**src/rtl/uart_tx_fifo.sv**
```systemverilog
// uart_tx_fifo
// Byte FIFO plus launch controller in front of the UART Tx FSM. The host
// pushes bytes. Each byte is handed to the Tx FSM with a one-cycle Data_Valid
// pulse, and P_DATA holds that byte. The next byte goes out only after the
// Tx FSM has raised busy and then dropped it again.
//
// Ports
//   CLK        in   system clock, rising edge
//   RST        in   asynchronous reset, active low
//   wr_en      in   host write strobe, one byte per cycle
//   wr_data    in   host write data
//   clr_flags  in   pulse, clears overflow and ack_err
//   busy       in   Tx FSM busy
//   Data_Valid out  one-cycle launch pulse, high while in LAUNCH
//   P_DATA     out  byte being launched, held until the next launch
//   full       out  FIFO holds DEPTH entries
//   empty      out  FIFO holds no entries
//   fifo_count out  entries held, 0..DEPTH
//   overflow   out  sticky, a write was attempted while full
//   ack_err    out  sticky, busy never rose after a launch
module uart_tx_fifo #(
  parameter int DATA_WIDTH  = 8,
  parameter int DEPTH       = 16,
  parameter int ACK_TIMEOUT = 4
) (
  input  logic                     CLK,
  input  logic                     RST,
  input  logic                     wr_en,
  input  logic [DATA_WIDTH-1:0]    wr_data,
  input  logic                     clr_flags,
  input  logic                     busy,
  output logic                     Data_Valid,
  output logic [DATA_WIDTH-1:0]    P_DATA,
  output logic                     full,
  output logic                     empty,
  output logic [$clog2(DEPTH):0]   fifo_count,
  output logic                     overflow,
  output logic                     ack_err
);

  localparam int AW = $clog2(DEPTH);
  localparam int CW = AW + 1;
  localparam int TW = $clog2(ACK_TIMEOUT);

  typedef enum logic [1:0] {
    IDLE      = 2'd0,
    LAUNCH    = 2'd1,
    WAIT_ACK  = 2'd2,
    WAIT_DONE = 2'd3
  } state_t;

  state_t                  state_q, state_d;
  logic [AW-1:0]           wr_ptr_q, wr_ptr_d;
  logic [AW-1:0]           rd_ptr_q, rd_ptr_d;
  logic [CW-1:0]           count_q, count_d;
  logic [DATA_WIDTH-1:0]   p_data_q, p_data_d;
  logic                    overflow_q, overflow_d;
  logic                    ack_err_q, ack_err_d;
  logic [TW-1:0]           timer_q, timer_d;
  logic [DATA_WIDTH-1:0]   mem_q [DEPTH];

  logic push;
  logic pop;
  logic ack_timeout;

  // full/empty come from the registered count, so they reflect the state
  // before any pop in the current cycle. A write while full is always
  // dropped, even when a launch frees a slot in the same cycle.
  assign full  = (count_q == CW'(DEPTH));
  assign empty = (count_q == '0);
  assign push  = wr_en && !full;
  // The byte leaves the FIFO during the LAUNCH cycle. Its value was already
  // copied into P_DATA when LAUNCH was entered.
  assign pop   = (state_q == LAUNCH);

  always_comb begin
    state_d     = state_q;
    p_data_d    = p_data_q;
    timer_d     = timer_q;
    ack_timeout = 1'b0;
    case (state_q)
      IDLE: begin
        if (!empty && !busy) begin
          state_d  = LAUNCH;
          p_data_d = mem_q[rd_ptr_q];
        end
      end
      LAUNCH: begin
        state_d = WAIT_ACK;
        timer_d = '0;
      end
      WAIT_ACK: begin
        if (busy) begin
          state_d = WAIT_DONE;
        end else if (timer_q == TW'(ACK_TIMEOUT - 1)) begin
          // Tx FSM never picked the byte up; drop it and move on.
          state_d     = IDLE;
          ack_timeout = 1'b1;
        end else begin
          timer_d = timer_q + TW'(1);
        end
      end
      WAIT_DONE: begin
        if (!busy) begin
          state_d = IDLE;
        end
      end
      default: state_d = IDLE;
    endcase
  end

  always_comb begin
    wr_ptr_d = wr_ptr_q;
    rd_ptr_d = rd_ptr_q;
    count_d  = count_q;
    if (push) begin
      wr_ptr_d = wr_ptr_q + AW'(1);
    end
    if (pop) begin
      rd_ptr_d = rd_ptr_q + AW'(1);
    end
    case ({push, pop})
      2'b10:   count_d = count_q + CW'(1);
      2'b01:   count_d = count_q - CW'(1);
      default: count_d = count_q;
    endcase
    // A set event in the same cycle as clr_flags wins.
    overflow_d = (clr_flags ? 1'b0 : overflow_q) | (wr_en & full);
    ack_err_d  = (clr_flags ? 1'b0 : ack_err_q) | ack_timeout;
  end

  always_ff @(posedge CLK or negedge RST) begin
    if (!RST) begin
      state_q    <= IDLE;
      wr_ptr_q   <= '0;
      rd_ptr_q   <= '0;
      count_q    <= '0;
      p_data_q   <= '0;
      overflow_q <= 1'b0;
      ack_err_q  <= 1'b0;
      timer_q    <= '0;
    end else begin
      state_q    <= state_d;
      wr_ptr_q   <= wr_ptr_d;
      rd_ptr_q   <= rd_ptr_d;
      count_q    <= count_d;
      p_data_q   <= p_data_d;
      overflow_q <= overflow_d;
      ack_err_q  <= ack_err_d;
      timer_q    <= timer_d;
    end
  end

  // Storage is not reset; only the pointers and count define its contents.
  always_ff @(posedge CLK) begin
    if (push) begin
      mem_q[wr_ptr_q] <= wr_data;
    end
  end

  assign Data_Valid = (state_q == LAUNCH);
  assign P_DATA     = p_data_q;
  assign fifo_count = count_q;
  assign overflow   = overflow_q;
  assign ack_err    = ack_err_q;

endmodule

```
**config.mk**
```make
export PLATFORM = ihp-sg13g2
export DESIGN_NAME = uart_tx_fifo
export DESIGN_NICKNAME = d
export VERILOG_FILES = /design/src/rtl/uart_tx_fifo.sv
export SDC_FILE = /design/constraint.sdc
export NUM_CORES = 1
export LEC_CHECK = 0
export ABC_CLOCK_PERIOD_IN_PS = 1700
export BUFFER_PORTS_ARGS = -buffer_cell sg13g2_buf_2
export CELL_PAD_IN_SITES_DETAIL_PLACEMENT = 2
export CELL_PAD_IN_SITES_GLOBAL_PLACEMENT = 2
export CORE_MARGIN = 22
export CORE_UTILIZATION = 40
export CTS_BUF_LIST = sg13g2_buf_8
export DETAILED_ROUTE_END_ITERATION = 8
export PLACE_DENSITY = 0.82
export SYNTH_ARGS = -nofsm -noshare
export SYNTH_HDL_FRONTEND = slang
export SYNTH_SLANG_ARGS = --single-unit
export TNS_END_PERCENT = 5
```
**constraint.sdc**
```tcl
create_clock -name CLK -period 1.7 [get_ports CLK]
set_clock_uncertainty 0.1 [all_clocks]
set_input_delay 0 -clock CLK [delete_from_list [all_inputs] [get_ports CLK]]
set_output_delay 0 -clock CLK [all_outputs]
set_load 0.02 [all_outputs]
```
== Word level (Yosys, flattened, before mapping) ==
Memories as Yosys holds them, arrays and structs flattened. A register that Yosys moved wholly into a read port is not among the register bits.
Cells that the tools add are included.
Operators by class
  add/sub/neg operators: 5
  $mul: 0
  divide/modulo/power cells: 0
  magnitude comparators: 0
  eq/ne operators: 12
  shifts and indexed selects: 0
  muxes and demuxes: 16
  bitwise gates (word level): 3
  reduce and logical (&&, ||, !) cells: 13
Operators with widths (count)
  $mux W2: 6
  $pmux W5 S2: 1
  $add A4 B1 Y4 const B: 2
  $eq A2 B2 Y1 const B: 4
  $ne A2 B2 Y1 const B: 4
  $pmux W2 S4: 1
  $mux W1: 7
  $reduce_and A3 Y1: 2
  $add A5 B1 Y5 const B: 1
  $eq A5 B5 Y1 const B: 1
  $logic_not A5 Y1: 1
  $sub A5 B1 Y5 const B: 1
  $eq A2 B1 Y1 const B: 2
  $logic_not A1 Y1: 4
  $pmux W2 S2: 1
  $reduce_bool A2 Y1: 2
  $ne A3 B3 Y1 const B: 1
  $add A2 B1 Y2 const B: 1
  $logic_and A1 B1 Y1: 2
  $logic_not A2 Y1: 1
  $or A1 B1 Y1: 2
  $reduce_and A2 Y1: 1
  $and A1 B1 Y1: 1
Storage, ports and cells
  register bits after elaboration: 19
  latch bits: 0
  memory bits (writable): 128
  bits in read-only memories: 0
  input port bits: 13
  output and inout port bits: 18
  memories kept: 1
Memory list
  mem_q: depth 16, width 8, rd ports 1, clocked after Yosys merged registers in 1, write ports 1, RTL line 60  | logic [DATA_WIDTH-1:0] mem_q [DEPTH];

== Logic depth before layout (Yosys ltp) ==
Gate-level depths: netlist (run 1).
  depth after elaboration: 5
  mapped depth: 7
  mapped depth without buffers: 5

== Worst setup path before layout (run 1) ==
No wires, ideal clock.
  kind: reg2reg
  from: register rd_ptr_q[0]
  to: register p_data_q[3], in the netlist P_DATA[3] (read register of mem_q)
  setup time: 122 ps
  data arrival time: 1100 ps
  setup slack: 378 ps
  cell stages (with the launch flop): 7
  buffers on the path: 2
  period minus slack after synthesis: 1322 ps
  path through: dfrbpq_1 -> buf_2 -> buf_2 -> mux4_1 -> mux2_1 -> mux2_1 -> mux2_1
RTL lines
  start: declaration: RTL line 54  | logic [AW-1:0] rd_ptr_q, rd_ptr_d;
  start signal: assignment: RTL line 145  | rd_ptr_q <= rd_ptr_d;
  end: declaration: RTL line 56  | logic [DATA_WIDTH-1:0] p_data_q, p_data_d;

== Worst setup path in the final report (run 1) ==
  from: register count_q[0], in the netlist fifo_count[0]
  to: memory mem_q[3][6]
On the way
  longest elaborated chain between the ends: 5
RTL lines
  start: declaration: RTL line 55  | logic [CW-1:0] count_q, count_d;
  start signal: assignment: RTL line 146  | count_q <= count_d;
  $eq A5 B5 Y1: RTL line 69  | assign full = (count_q == CW'(DEPTH));
  $logic_not A1 Y1: RTL line 71  | assign push = wr_en && !full;
  $logic_and A1 B1 Y1: RTL line 71
  $mux W1: RTL line 156  | if (push) begin
  $mux W1 (not written as such): RTL line 157  | mem_q[wr_ptr_q] <= wr_data;
  end: declaration: RTL line 60
Every way passes these cells.

==> impl_metrics.ini, run 1 <==
[synthesis]
ys.flop_type = dfrbpq_1
ys_ff_latch = 155
syn_area_um2 = 13100
yosysTopAreaCellShare_pct = 58.1
post-synth-top-area-cell = dfrbpq_1
yosysMostFrequentCell = mux2_1
synth_cell_types = 27
yosysWarningCount = 1
synthTopCellsByArea = dfrbpq_1, mux2_1, mux4_1
syn_avg_cell_area_um2 = 27.1
synth_common_cells = mux2_1, dfrbpq_1, mux4_1, buf_1, buf_2
yosysSeqAreaShare_pct = 58.1
netlist_instances = 483

[floorplan]
coreArea_um2 = 32100
dieHeight_um = 225
taps = 0
die_w_um = 225
dieArea_um2 = 50500
pin_count = 31
initial_core_util_pct = 40.7
placementRows = 47

[clocking]
cts_root_buffer = buf_8
cts_buffer_depth = 3
htreeDepth = 5
clock-sinks = 155
cts.clk_slew.worst_paths_ns = 0.03
postCtsSetupBuffers = 0
clkLatencyLatePin_ns = 0.31
cts_buffers = 49
cts_tree = done

[grt]
use_metal4_pct = 0.0609
grt_first_pass_wirelength_um = 39600
grt_pass1_vias = 5138
busiest_layer = Metal2
grt_use_total_pct = 7.04
overflow = 0
metal2_usage_pct = 18.0
antenna_found_initial = 0
grt_max_degree = 17
metal3_usage_pct = 10.9

[route]
drt-wirelength-per-cell_um = 36.3
drc = 0
drtIter0Drc = 232
wl_metal4_um = 277
wirelength_um = 26000
postRouteAntennaNets = 0
wl_metal3_um = 11100
dr.pass1.iters = 4
metal2_length_um = 14600
via_per_inst = 6.19
dr_total_vias = 4433

[power_and_ir_drop]
pwr-share-seq_pct = 52.0
switching_power_mw = 3.55
intPower_mw = 12.1
p_sw_share_pct = 22.7
peakVddDrop_v = 0.0101
clockPowerShare_pct = 20.7
p_comb_share_pct = 27.3
p_leak_nw = 1120
power.density_nw_per_um2 = 993

[final_layout]
multi_input_area_um2 = 4950
n_antenna_cell = 0
syn_to_final_growth_pct = 20.8
final_cell_area_um2 = 15800
fill_cells = 1825
layout-drive-gt1-share_pct = 14.7
final-seq-area_um2 = 7590
layout.nets = 726

[sta]
max_freq_mhz = 611
fin_setup_tns_ns = 0
slew_headroom_pct = 72.7
rsz0062_at_grt = true
fin_crit_ns = 1.64
final_max_slew_viol_count = 0
drv_fanout = 1
hold_violations = 0
worstMarginPinSlew_ns = 0.685
hold_slack_ns = 0.160
setup_viol = 0
fin_crit_sh_pct = 96.3

[critical_path]
cp_data_required_time_ns = 1.78
start_kind = flop
critPathMaxFanout = 8
critical_path_class = reg2reg
worstSetupEndpointType = flop
cp.arrival_ns = 1.72

[run_status]
failed_checks = fanout limit
status = finished, violations left

[placement]
gp_congestion = 0.495
dp_hpwl_um = 18300
placedInstanceArea_um2 = 14400
io_buffers = 30

[flow_run]
cap_violations = 0

[hold_path]
hp-class = in2reg
[what timing repair did]
item / 4_1_cts / 5_1_grt
endpoints found under the setup margin: 0 / 35
hold buffers: 13 / 0
hold endpoints to repair: 95 / 0
gates resized for setup: 0 / 4
[cell type report]
type	instances	share of cell area, %
flip-flops and latches	155	48.1
clock inverters	5	0.172
clock buffers	49	7.32
inverters	4	0.138
multi-input cells	269	31.4
repair buffers	106	7.00
tie cells	128	5.89
[power by group through the flow]
stage          Sequential (mW)  Clock (mW)  Combinational, mW
2_1_floorplan             7.87           0               3.28
3_3_place_gp              8.10           0               4.12
3_5_place_dp              8.18           0               4.24
4_1_cts                   8.16        3.28               4.31
5_1_grt                   8.30        3.46               4.60
6_report                  8.15        3.25               4.27
[path summary, 6_finish.rpt]
path                            cells past startpoint     endpoint  slack, ns           from
worst max register to register                      6  mem_q[3][6]       0.06  fifo_count[0]
max in group asynchronous                           4   timer_q[1]       0.87            RST
worst min-delay path                                3  mem_q[0][7]       0.16     wr_data[7]
worst max-delay path                                6  mem_q[3][6]       0.06  fifo_count[0]
worst min register to register                      2      ack_err       0.19        ack_err
min in group asynchronous                           2  wr_ptr_q[0]       0.19            RST
[per-stage QoR]
| step | cells | setup WS, ns | utilization (%) | total power, mW |
|---|---|---|---|---|
| finish | 716 | 0.0631 | 49.2 | 15.7 |
| global route | 716 | -0.00672 | 49.2 | 16.4 |
| CTS | 716 | 0.0222 | 49.2 | 15.8 |
| detailed placement | 649 | 0.0288 | 44.8 | 12.4 |
| global placement | 649 | 0.110 | 44.8 | 12.2 |
| floorplan | 610 | 0.378 | - | 11.2 |
[state kept, by name, indices dropped and copies added, names as in the netlist]
register and flops:
state_q 2, wr_ptr_q 4, overflow 1, mem_q 128, P_DATA 8, rd_ptr_q 4, timer_q 2, ack_err 1
fifo_count 5
[critical path, cell delays in order (launching register included)]
cell	delay (ns)
dfrbpq_1	0.18
buf_1	0.14
or4_1	0.29
o21ai_1	0.28
nor4_1	0.11
buf_2	0.22
mux2_1	0.19
[cell families (layout without fill, tap and decap cells)]
| kind of cell | after synthesis | count (layout) | synth area share [%] |
|---|---|---|---|
| mux | 190 | 190 | 31.4 |
| flops | 155 | 155 | 58.1 |
| buf+inv | 58 | 164 | 4.03 |
| simple gates | 51 | 51 | 3.72 |
| compound gates | 14 | 14 | 1.10 |
| xor+xnor | 14 | 14 | 1.56 |
| other cells | 1 | 128 | 0.0555 |
[layer usage]
metal	share of wire, %	up-vias
Metal1	-	2258
Metal2	56	2132
Metal3	43	43
Metal4	1.1	0
Metal5	0	-
[layout by cell type, fill, tap and decap left out]
cell type      instances
buf_1                 40
buf_2                 39
buf_4                  9
nand2b_1               3
nor4_1                 2
and4_2                 1
a22oi_1                2
a21o_1                 2
a21oi_1                3
or4_1                  1
a21oi_2                1
buf_8                 54
dlygate4sd3_1         13
o21ai_1                6
nand4_1                3
or3_1                  1
and2_1                 1
dfrbpq_1             155
xnor2_1               12
nor2_1                 7
nand2_1                6
nand3_1               14
xor2_1                 2
and4_1                 4
mux4_1                33
nor4_2                 1
inv_1                  9
mux2_1               157
nor3_1                 2
tiehi                128
nor2b_1                5
Note: power is estimated with default switching activity, not from simulation.
==> run 2, diff against run 1 <==
Settings changed: CELL_PAD_IN_SITES_DETAIL_PLACEMENT 2 to default, CELL_PAD_IN_SITES_GLOBAL_PLACEMENT 2 to default, CTS_CLUSTER_SIZE from default to 6, PLACE_DENSITY 0.82 to 0.69.
==> impl_metrics.ini, run 2 (synthesized netlist as in run 1, its figures left out) <==
[run_status]
status = finished, violations left
failed_checks = fanout limit

[critical_path]
critical_path.cell_chain = or4_1, o21ai_1, nor3_1, mux2_1
critPathLaunch = fifo_count[2]
crit_slowest_cell = nor3_1
start_kind = flop
critical_path_buf_inv_count = 0
r2r-start = fifo_count[2]
cp.arrival_ns = 1.66
cp_data_required_time_ns = 1.78
path_delay_family = simple AND/OR/NAND/NOR gates
critical_path_class = reg2reg
worstSetupEndpointType = flop
critPathMaxFanout = 8
slowest_delay_ns = 0.65

[final_layout]
final_common_cell = mux2_1
largest-register = mem_q
final_util_pct = 48.9
syn_to_final_growth_pct = 20.1
n_antenna_cell = 0
layoutNonFillerInstCount = 716
layout.nets = 726
final_cell_mix = mux2_1, dfrbpq_1, tiehi
layout-drive-gt1-share_pct = 13.8
largest_reg_flops = 128

[placement]
dp_cells = 649
gp_congestion = 0.491
dp_hpwl_um = 16200
io_buffers = 30

[clocking]
clock-sinks = 155
htreeDepth = 5
cts_buffer_depth = 3
cts.clk_slew.worst_paths_ns = 0.03
clkLatencyLatePin_ns = 0.31
ctsResizeCount = 0
cts_buffers = 49
cts_root_buffer = buf_8
cts_tree = done

[floorplan]
dieArea_um2 = 50500
placementRows = 47
dieHeight_um = 225
pin_count = 31
die_w_um = 225
coreArea_um2 = 32100
initial_core_util_pct = 40.7
taps = 0

[sta]
rsz0062_at_grt = false
slew_headroom_pct = 67.4
worstMarginPinSlew_ns = 0.817
setup_viol = 0
fin_setup_tns_ns = 0
fin_crit_sh_pct = 93.1
max_freq_mhz = 632
final_max_slew_viol_count = 0
fin_crit_ns = 1.58
hold_violations = 0
drv_fanout = 1

[grt]
grt_max_degree = 17
grt_first_pass_wirelength_um = 34500
grt_use_total_pct = 6.11
grt_pass1_vias = 4724
overflow = 0
antenna_found_initial = 0

[power_and_ir_drop]
p_leak_nw = 1140
p_sw_share_pct = 21.8
p_comb_share_pct = 26.6
intPower_mw = 12.1
peakVddDrop_v = 0.00861
switching_power_mw = 3.37
pwr-share-seq_pct = 52.5
clockPowerShare_pct = 20.9
power.density_nw_per_um2 = 984

[route]
metal2_length_um = 12200
postRouteAntennaNets = 0
drt-wirelength-per-cell_um = 31.6
via_per_inst = 5.93
dr.pass1.iters = 4
wl_metal4_um = 237
wirelength_um = 22600
drtIter0Drc = 141
wl_metal3_um = 10100
dr_total_vias = 4245
routed.top_layer = Metal5
drc = 0

[flow_run]
cap_violations = 0

[hold_path]
holdCritStartpoint = clr_flags
hp-class = in2reg
-- run 2: per-layer routing --
layer | GRT usage (%) | up-vias
Metal5 | 0 | -
Metal4 | 0.122 | 2
Metal3 | 9.99 | 46
Metal2 | 14.9 | 1937
Metal1 | - | 2260
-- run 2: area by class of cell --
| class | instances | area, µm² |
|---|---|---|
| clock buffers | 49 | 1160 |
| clock inverters | 5 | 27.2 |
| fillers | 1719 | 16400 |
| inverters | 4 | 21.8 |
| multi-input cells | 269 | 4940 |
| flip-flops and latches | 155 | 7590 |
| tie cells | 128 | 929 |
| repair buffers | 106 | 1020 |
-- run 2: final timing paths --
kind	endpoint	depth (start not counted)	slack [ns]
setup / recovery	mem_q[15][1]	4	0.12
hold reg to reg	ack_err	2	0.19
max in group asynchronous	timer_q[0]	3	0.99
setup reg to reg	mem_q[15][1]	4	0.12
min in group asynchronous	rd_ptr_q[2]	2	0.20
hold / removal	ack_err	4	0.15
-- run 2: worst register-to-register path: cells and delay by family, from the launching register on --
kind / cells / stage delay (ns)
AO/OA/AOI/OAI: 1 / 0.08
flip-flops: 1 / 0.20
AND/OR/NAND/NOR: 2 / 0.77
multiplexers: 1 / 0.30
-- run 2: power by group through the flow --
stage | clock network, mW | logic, mW | registers [mW]
3_5_place_dp | 0 | 4.09 | 8.16
5_1_grt | 3.41 | 4.41 | 8.26
6_report | 3.22 | 4.11 | 8.11
3_3_place_gp | 0 | 4.03 | 8.08
4_1_cts | 3.25 | 4.15 | 8.13
2_1_floorplan | 0 | 3.28 | 7.87
-- run 2: repair_timing --
item,4_1_cts,5_1_grt
hold buffers,13,0
setup buffers,0,0
hold endpoints to repair,101,0
-- run 2: per-stage QoR --
stage	setup WS, ns	cell area [µm²]	hold slack [ns]	power (mW)
floorplan	0.378	14000	-0.00299	11.2
global placement	0.154	14300	0.103	12.1
detailed placement	0.130	14300	0.104	12.3
CTS	0.118	15700	0.134	15.5
global route	0.0448	15700	0.140	16.1
finish	0.117	15700	0.155	15.4
==> run 3, diff against run 2 <==
Settings changed: MAX_ROUTING_LAYER from default to Metal4.
==> impl_metrics.ini, run 3 (synthesized netlist as in run 1, its figures left out) <==
[run_status]
status = finished, violations left
failed_checks = fanout limit

[critical_path]
critPathMaxFanout = 8
r2r_slack_ns = 0.12
reg2reg_depth = 4
start_kind = flop
r2r-start = fifo_count[2]
critical_path_class = reg2reg
cp_data_required_time_ns = 1.78
r2r_end = mem_q[15][1]
cp.arrival_ns = 1.66
worstSetupEndpointType = flop
critPathLaunch = fifo_count[2]

[route]
postRouteAntennaNets = 0
wirelength_um = 22600
drtIter0Drc = 124
via_per_inst = 5.89
dr.pass1.iters = 4
wl_metal3_um = 10100
drt-wirelength-per-cell_um = 31.5
drc = 0
dr_total_vias = 4220
metal2_length_um = 12100
wl_metal4_um = 290

[clocking]
cts_buffer_depth = 3
cts_tree = done
clkLatencyLatePin_ns = 0.31
clock-sinks = 155
ctsResizeCount = 0
cts_root_buffer = buf_8
htreeDepth = 5
cts_buffers = 49
cts.clk_slew.worst_paths_ns = 0.03

[final_layout]
largest-register = mem_q
multi_input_area_um2 = 4940
largest_reg_flops = 128
final_cell_mix = mux2_1, dfrbpq_1, tiehi
final-seq-area_um2 = 7590
layout-drive-gt1-share_pct = 13.8
final_common_cell = mux2_1
final_cell_area_um2 = 15700
layout.nets = 726
layoutNonFillerInstCount = 716
n_antenna_cell = 0
syn_to_final_growth_pct = 20.1
fill_cells = 1719

[sta]
hold_violations = 0
slew_headroom_pct = 67.8
final_max_slew_viol_count = 0
drv_fanout = 1
fin_crit_sh_pct = 92.8
setup_ws_ns = 0.122
worstMarginPinSlew_ns = 0.808
setup_viol = 0
fin_crit_ns = 1.58
rsz0062_at_grt = false
max_freq_mhz = 634
fin_setup_tns_ns = 0

[hold_path]
holdCritStartpoint = clr_flags
holdPathEnd = ack_err
hp-class = in2reg
min_path_cells = 4

[grt]
antenna_found_initial = 0
grt_use_total_pct = 8.47
grt_pass1_vias = 4742
grt_max_degree = 17
grt_first_pass_wirelength_um = 34600
overflow = 0

[floorplan]
taps = 0
placementRows = 47
die_w_um = 225
pin_count = 31
dieHeight_um = 225
initial_core_util_pct = 40.7
coreArea_um2 = 32100
dieArea_um2 = 50500

[flow_run]
cap_violations = 0

[power_and_ir_drop]
report.power.total_mw = 15.4
power.density_nw_per_um2 = 983
peakVddDrop_v = 0.00853
p_leak_nw = 1140

[placement]
gp_congestion = 0.604
pre_cts_slack_ns = 0.130
placedInstanceArea_um2 = 14300
dp_cells = 649
io_buffers = 30
dp_hpwl_um = 16200
==> run 3: cell counts in the layout (fill, tap and decap cells not counted) <==
No cell type changed its count.
==> run 3: cell type report <==
type                       instances  share of cell area, %
inverter                           4                  0.139
sequential                       155                   48.4
tie                              128                   5.92
clock buffer                      49                   7.37
multi-input combinational        269                   31.5
timing repair buffer             106                   6.51
clock inverter                     5                  0.173
==> run 3: report_power, final <==
part / internal (mW) / switching (mW)
Combinational: 2.58 / 1.52
Clock: 2.11 / 1.10
Sequential: 7.38 / 0.730
Total: 12.1 / 3.35
==> run 3: worst max-delay path by stage <==
| stage | to | slack, ns | cells after the start |
|---|---|---|---|
| after global routing | mem_q[15][1] | 0.05 | 4 |
| after floorplan | P_DATA[3] | 0.38 | 6 |
| after CTS | mem_q[15][4] | 0.12 | 4 |
| after global placement | mem_q[15][2] | 0.15 | 4 |
| after detailed placement | mem_q[15][1] | 0.13 | 4 |
| final | mem_q[15][1] | 0.12 | 4 |
==> run 3: per-layer routing <==
| layer | track usage (%) | vias up | share of wire (%) |
|---|---|---|---|
| Metal5 | - | - | 0 |
| Metal2 | 14.8 | 1925 | 54 |
| Metal3 | 9.99 | 46 | 45 |
| Metal1 | - | 2249 | - |
| Metal4 | 0.122 | 0 | 1.3 |
==> run 3: worst max-delay path, stage by stage (launching register included) <==
cell,delay [ns]
dfrbpq_1,0.20
or4_1,0.12
o21ai_1,0.08
nor3_1,0.65
mux2_1,0.29
==> run 3: through the flow <==
| stage | hold slack, ns | utilization (%) |
|---|---|---|
| after detailed placement | 0.104 | 44.6 |
| after global placement | 0.103 | 44.6 |
| final | 0.158 | 48.9 |
| after floorplan | -0.00299 | - |
| after global routing | 0.140 | 48.9 |
| after CTS | 0.134 | 48.9 |
==> run 3: timing repair <==
action                                  4_1_cts  5_1_grt
setup buffers                                 0        0
hold buffers                                 13        0
endpoints found under the setup margin        0        0
endpoints found under the hold margin       101        0
